### config.mk
export PLATFORM = asap7
export DESIGN_NAME = imem_boot_loader
export DESIGN_NICKNAME = d
export VERILOG_FILES = /design/src/rtl/imem_boot_loader.sv
export SDC_FILE = /design/constraint.sdc
export NUM_CORES = 1
export LEC_CHECK = 0
export BUFFER_PORTS_ARGS = -buffer_cell BUFx2_ASAP7_75t_R
export CAP_MARGIN = 20
export CORE_ASPECT_RATIO = 1.5
export CORE_MARGIN = 1
export CORE_UTILIZATION = 60
export CORNER = WC
export CTS_CLUSTER_DIAMETER = 8
export CTS_CLUSTER_SIZE = 28
export DETAILED_ROUTE_END_ITERATION = 10
export PLACE_DENSITY = 0.91
export SKIP_LAST_GASP = 1
export SYNTH_ARGS = -nofsm -noshare
export SYNTH_HDL_FRONTEND = slang
export SYNTH_SLANG_ARGS = --single-unit
### constraint.sdc
# times in ps, capacitances in fF
create_clock -name i_clk -period 1350 [get_ports i_clk]
set_input_delay 405 -clock i_clk [delete_from_list [all_inputs] [get_ports i_clk]]
set_output_delay 405 -clock i_clk [all_outputs]
set_load 2 [all_outputs]
### src/rtl/imem_boot_loader.sv
// imem_boot_loader: receives a length-prefixed program as a byte stream and
// writes it word-by-word into instruction memory port A, holding the CPU in
// reset until every word has been written.
module imem_boot_loader #(
    parameter int size          = 32,
    parameter int MemSize       = 512,
    parameter int AddrWidth     = 9,
    parameter int TimeoutCycles = 1024
) (
    input  logic                 i_clk,
    input  logic                 i_reset,
    input  logic                 i_rx_valid,
    input  logic [7:0]           i_rx_data,
    output logic                 o_rx_ready,
    output logic                 o_imem_wea,
    output logic [AddrWidth-1:0] o_imem_addra,
    output logic [size-1:0]      o_imem_dina,
    output logic                 o_cpu_reset,
    output logic                 o_load_done,
    output logic                 o_load_error,
    output logic [AddrWidth:0]   o_words_loaded
);

    localparam int TW  = $clog2(TimeoutCycles + 1);
    localparam int PAD = 16 - (AddrWidth + 1);

    typedef enum logic [3:0] {
        S_START, S_HDR_HI, S_HDR_LO, S_BYTE0, S_BYTE1,
        S_BYTE2, S_BYTE3, S_WRITE, S_DONE, S_ERROR
    } state_t;

    state_t                r_state;
    state_t                w_next;
    logic [15:0]           r_len;
    logic [23:0]           r_buf;
    logic [AddrWidth:0]    r_cnt;
    logic [AddrWidth-1:0]  r_addr;
    logic [size-1:0]       r_dina;
    logic [TW-1:0]         r_to;
    logic                  r_cpu_reset;
    logic                  r_load_done;

    logic                  w_accept;
    logic                  w_wait;
    logic                  w_timeout;
    logic [15:0]           w_n;
    logic [AddrWidth:0]    w_cnt_inc;

    assign w_accept  = i_rx_valid & o_rx_ready;
    assign w_wait    = (r_state == S_HDR_LO) || (r_state == S_BYTE0) || (r_state == S_BYTE1) ||
                       (r_state == S_BYTE2) || (r_state == S_BYTE3);
    // The idle counter is checked one short so the fault lands on the
    // TimeoutCycles-th idle edge rather than one edge later.
    assign w_timeout = (r_to == TW'(TimeoutCycles - 1));
    assign w_n       = {r_len[15:8], i_rx_data};
    assign w_cnt_inc = r_cnt + 1'b1;

    // State register
    always_ff @(posedge i_clk or posedge i_reset) begin
        if (i_reset) r_state <= S_START;
        else         r_state <= w_next;
    end

    // Next-state decode: header parsing, byte sequencing, write and timeout
    always_comb begin
        w_next = r_state;
        case (r_state)
            S_START:  w_next = S_HDR_HI;
            S_HDR_HI: if (w_accept) w_next = S_HDR_LO;
            S_HDR_LO: begin
                if (w_accept) begin
                    if (w_n == 16'd0)                w_next = S_DONE;
                    else if (w_n > 16'(MemSize))     w_next = S_ERROR;
                    else                             w_next = S_BYTE0;
                end else if (w_timeout) begin
                    w_next = S_ERROR;
                end
            end
            S_BYTE0:  if (w_accept) w_next = S_BYTE1; else if (w_timeout) w_next = S_ERROR;
            S_BYTE1:  if (w_accept) w_next = S_BYTE2; else if (w_timeout) w_next = S_ERROR;
            S_BYTE2:  if (w_accept) w_next = S_BYTE3; else if (w_timeout) w_next = S_ERROR;
            S_BYTE3:  if (w_accept) w_next = S_WRITE; else if (w_timeout) w_next = S_ERROR;
            S_WRITE:  w_next = ({{PAD{1'b0}}, w_cnt_inc} == r_len) ? S_DONE : S_BYTE0;
            S_DONE:   w_next = S_DONE;
            S_ERROR:  w_next = S_ERROR;
            default:  w_next = S_START;
        endcase
    end

    // Output decode from the registered state only
    always_comb begin
        o_rx_ready   = w_wait || (r_state == S_HDR_HI);
        o_imem_wea   = (r_state == S_WRITE);
        o_load_error = (r_state == S_ERROR);
    end

    // Byte capture, word assembly, counters and the CPU release flags.
    // Release is registered off DONE so the CPU leaves reset one edge after
    // the final write has retired.
    always_ff @(posedge i_clk or posedge i_reset) begin
        if (i_reset) begin
            r_len       <= '0;
            r_buf       <= '0;
            r_cnt       <= '0;
            r_addr      <= '0;
            r_dina      <= '0;
            r_to        <= '0;
            r_cpu_reset <= 1'b1;
            r_load_done <= 1'b0;
        end else begin
            r_load_done <= (r_state == S_DONE);
            r_cpu_reset <= (r_state != S_DONE);
            if (w_accept) begin
                case (r_state)
                    S_HDR_HI: r_len[15:8]  <= i_rx_data;
                    S_HDR_LO: r_len[7:0]   <= i_rx_data;
                    S_BYTE0:  r_buf[23:16] <= i_rx_data;
                    S_BYTE1:  r_buf[15:8]  <= i_rx_data;
                    S_BYTE2:  r_buf[7:0]   <= i_rx_data;
                    S_BYTE3: begin
                        r_dina <= size'({r_buf, i_rx_data});
                        r_addr <= r_cnt[AddrWidth-1:0];
                    end
                    default: ;
                endcase
            end
            if (r_state == S_WRITE) r_cnt <= w_cnt_inc;
            if (w_accept || !w_wait) r_to <= '0;
            else                     r_to <= r_to + 1'b1;
        end
    end

    assign o_imem_addra   = r_addr;
    assign o_imem_dina    = r_dina;
    assign o_cpu_reset    = r_cpu_reset;
    assign o_load_done    = r_load_done;
    assign o_words_loaded = r_cnt;

endmodule
# [Word-level counts from Yosys, hierarchy flattened]
# Index checks and enable logic that the tools add are counted.
[totals] ff_bits=108 latch_bits=0 ramBits=0 mem_bits_ro=0 output_inout_bits=56 wordCells=56 n_memories=0
[classes] addsub=2 mul=0 n_div=0 n_lt_le_gt_ge=1 n_eq_ne=13 n_shift=0 muxes=12 bitwise_logic=1 reduce_logical=15
[ops] operator="4-bit two-way mux" n=10
[ops] operator="4-bit case mux with 10 select lines" n=1
[ops] operator="10-bit by 16-bit equality test with 1-bit output" n=1
[ops] operator="4-bit by 3-bit equality test with 1-bit output (second input constant)" n=4
[ops] operator="16-bit by 10-bit > comparator with 1-bit output (second input constant)" n=1
[ops] operator="16-bit logical NOT" n=1
[ops] operator="2-bit AND reduction" n=6
[ops] operator="11-bit by 1-bit adder with 11-bit output (second input constant)" n=1
[ops] operator="11-bit by 10-bit equality test with 1-bit output (second input constant)" n=1
[ops] operator="11-bit two-way mux" n=1
[ops] operator="10-bit by 1-bit adder with 10-bit output (second input constant)" n=1
[ops] operator="4-bit by 2-bit equality test with 1-bit output (second input constant)" n=2
[ops] operator="4-bit equality test (second input constant)" n=2
[ops] operator="1-bit logical OR" n=6
[ops] operator="4-bit by 1-bit equality test with 1-bit output (second input constant)" n=1
[ops] operator="4-bit logical NOT" n=1
[ops] operator="4-bit inequality test (second input constant)" n=1
[ops] operator="2-bit inequality test (second input constant)" n=1
[ops] operator="1-bit bitwise AND" n=1
[ops] operator="1-bit logical NOT" n=1

# [Depth between registers and ports, before layout]
[depth] ltp_word=9 ltp_mapped=8 depth_no_buf=6

# [Worst setup path after synthesis]
# Ideal clock, no wire load.
[synth_timing] path_type="input -> register" start="input port i_rx_valid" end="register r_addr[0], in the netlist o_imem_addra[0]" setup_time_ps=34.1 arrival_ps=699.9 slack_ps=615.9 cell_stages=7 n_path_buf=4 cell_sequence="BUFx2 > INVx1 > BUFx2 > NOR2x1 > BUFx2 > BUFx2 > OA21x2"
[synth_between] elab_chain_len=2
[synth_rtl] item="start, declared" line="12" rtl="input logic i_rx_valid,"
[synth_rtl] item="1-bit bitwise AND" line="49" rtl="assign w_accept = i_rx_valid & o_rx_ready;"
[synth_rtl] item="2-bit AND reduction (no line)"
[synth_rtl] item="end signal, assigned" line="122" rtl="r_addr <= r_cnt[AddrWidth-1:0];"
[synth_rtl] item="end, declared" line="37" rtl="logic [AddrWidth-1:0] r_addr;"
# Every way passes these cells.
# A chain may end at the register's enable or synchronous reset.

# [Worst setup path after layout]
[layout_timing] start="register r_state[0]" end="output port o_imem_wea"
[layout_between] elab_chain_len=1
[layout_rtl] item="start, declared" line="32" rtl="state_t r_state;"
[layout_rtl] item="start signal, assigned" line="61" rtl="else r_state <= w_next;"
[layout_rtl] item="4-bit by 3-bit equality test with 1-bit output" line="93" rtl="o_imem_wea = (r_state == S_WRITE);"
[layout_rtl] item="end, declared" line="15" rtl="output logic o_imem_wea,"
# Every way passes these cells.

==> reports/qor.txt <==
status: complete, no violations
CTS buffer count: 9
area growth from synthesis to layout: 16.5%
grt ovf: 0
Leak: 0.796 uW
gr usage total: 10.1%
M3 GRT Util: 22.2%
WHS: 101 ps
Synth top area share: 53.3%
endpoints failing setup: 0
Hold Fails Final Rpt: 0
end of the worst hold path: o_imem_dina[23]
sequential area share after synthesis: 53.3%
end of the worst register-to-register path: r_state[3]
clk sink count: 108
Final Max Tran Viols: 0
largest net degree at the start of global routing: 72
clock latency on the worst-skew pair: 99 ps
RSZ-0062 raised after global routing: no
I/O pins: 67
Setup TNS: 0 ps
mean post-synth cell area: 0.152 sq um
DR WL M3: 767 um
nets: 676
Power Dens Cells: 3480 mW/mm^2
CTS tree: built
VDD IR-drop max: 1030 uV
First DRT Iteration DRCs: 124
crit path kind: register to output port
port bufs: 66
Antenna diodes: 0
Yosys reg bits: 108
gpl congestion: 0.553
Clock Pin Slew Worst Setup and Hold Paths: 48 ps
CP arrival: 509 ps
Max FO, Critical Path: 8
core footprint: 126 sq um
Detailed Route WL: 1.41 mm
synth top area cells: DFFASRHQNx1, OA21x2, NAND2x1
Register Area: 40.9 sq um
Hold Crit Class: register to register
Cell Rows: 51
vias in the first global route: 4851
Vias/cell: 6.56
CTS HTree Levels: 3
clk_skew: 7.41 ps
HP Start: r_buf[15]
Routed Antenna Nets: 0
via count: 5065
die height: 15.9 um
first-pass GRT wire length: 2.29 mm
Clock Path Buffers: 2
M4 routed WL: 139 um
GR peak layer: M3
reg2reg start: r_to[0]
startpoint types: register
drt pass-1 iters: 2
Syn Inst Count: 507
drt wl/cell: 1.82 um
Tightest Pin Transition: 255 ps
post-synth top area cell: DFFASRHQNx1
Mapped Area: 76.9 sq um
setup bufs post-CTS: 0
full die area: 178 sq um
cells on worst reg2reg path: 6
GRT M2 Usage: 20.2%
GR M4 Demand/Resource: 2.51%
wl on M2: 432 um
Worst R2R Setup Slack: 760 ps
fin crit share: 67.7%
filler cell count: 584
max_slew headroom: 20.4%
# hold bufs at CTS: 0
Initial Util: 60.8%
Die X: 11.2 um
root buf cell: BUFx4
max cap viols: 0
share of cells above drive strength 1: 34.5%
DP Wirelength: 1.03 mm
critical path endpoint category: output port
cts repair resizes: 0
count of cell types in the netlist: 25
hold-critical path depth: 2
clock period minus worst slack: 914 ps
DRC viols: 0
area taken by multi-input logic gates: 30.7 sq um
fmax: 1090 MHz
Critical Path RT: 945 ps
Ys Warns: 1
==> cell usage after synthesis <==
master	count
AND4x1	7
OR5x1	2
DFFASRHQNx1	108
NAND3x1	2
NOR2x1	4
OA211x2	3
TIEHIx1	1
OR4x2	2
OAI21x1	6
OR2x2	7
AOI21x1	2
OA21x2	88
XOR2x2	5
AND3x1	13
AND5x1	1
AND2x2	12
INVx1	66
BUFx2	31
OR3x1	33
XNOR2x2	25
NAND2x1	75
OR4x1	8
AO21x1	4
AO221x2	1
AO32x1	1
==> cell families (layout without fill, tap and decap cells) <==
logic type / Yosys count / count (layout) / synth area share (%)
other: 1 / 108 / 0.0569
XOR/XNOR: 30 / 30 / 6.26
buffers and inverters: 97 / 153 / 6.70
AO/OA/AOI/OAI: 105 / 105 / 14.2
AND/OR/NAND/NOR: 166 / 166 / 19.6
flip-flops: 108 / 108 / 53.3
==> power by group <==
group / leakage [uW] / switching, uW / internal, uW
combinational: 0.500 / 59.2 / 72.6
clock: 0.0311 / 25.4 / 15.8
sequential: 0.265 / 22.5 / 115
total: 0.796 / 107 / 204
==> cells in the final DEF, fill, tap and decap left out, types with 9 or more instances in the layout <==
cell type,count
AND2x2,12
AND3x1,13
BUFx2,70
BUFx4,9
DFFASRHQNx1,108
INVx1,65
NAND2x1,75
OA21x2,88
OR3x1,33
TIEHIx1,108
XNOR2x2,25
==> metrics by stage <==
step / setup WS, ps / total power [uW] / utilization (%) / area (sq um) / cells
2_1_floorplan: 287 / 245 / - / 81.5 / 614
3_3_place_gp: 494 / 269 / 69.2 / 87.5 / 756
3_5_place_dp: 484 / 271 / 69.2 / 87.5 / 756
4_1_cts: 442 / 311 / 70.8 / 89.5 / 772
5_1_grt: 415 / 321 / 70.8 / 89.5 / 772
6_report: 436 / 311 / 70.8 / 89.5 / 772
==> flip-flops by register name, summed over array words and instances (netlist names) <==
register and cells:
o_words_loaded 10, r_state 4, r_len 16, o_imem_addra 9, r_to 11, o_load_done 1
r_buf 24, o_cpu_reset 1, o_imem_dina 32
==> routing by layer <==
| layer | share of wire, % | vias to the layer above |
|---|---|---|
| M4 | 9.9 | 66 |
| M7 | 0 | - |
| M5 | 4.8 | 0 |
| M6 | 0 | 0 |
| M2 | 31 | 2798 |
| M1 | - | 1837 |
| M3 | 55 | 364 |
==> worst max path at each step <==
| stage | startpoint | end |
|---|---|---|
| after floorplan | i_reset | o_cpu_reset |
| after global placement | i_rx_valid | r_state[0] |
| after detailed placement | i_rx_valid | r_state[0] |
| after CTS | r_state[0] | o_imem_wea |
| after global routing | r_state[0] | o_imem_wea |
| final | r_state[0] | o_imem_wea |
==> cell type report <==
class / count / area share (%)
multi-input cells: 301 / 34.3
well taps: 102 / 3.32
repair buffers: 71 / 5.80
inverters: 66 / 3.27
flip-flops and latches: 108 / 45.7
clock inverters: 5 / 0.814
clock buffers: 11 / 1.45
tie cells: 108 / 5.28
==> worst max-delay path, cell delays in order (launching register included) <==
cell and delay (ps):
DFFASRHQNx1 133, INVx1 58, AND2x2 52, NAND2x1 49
INVx1 63, BUFx2 52
Power figures use the tool's default switching activity.
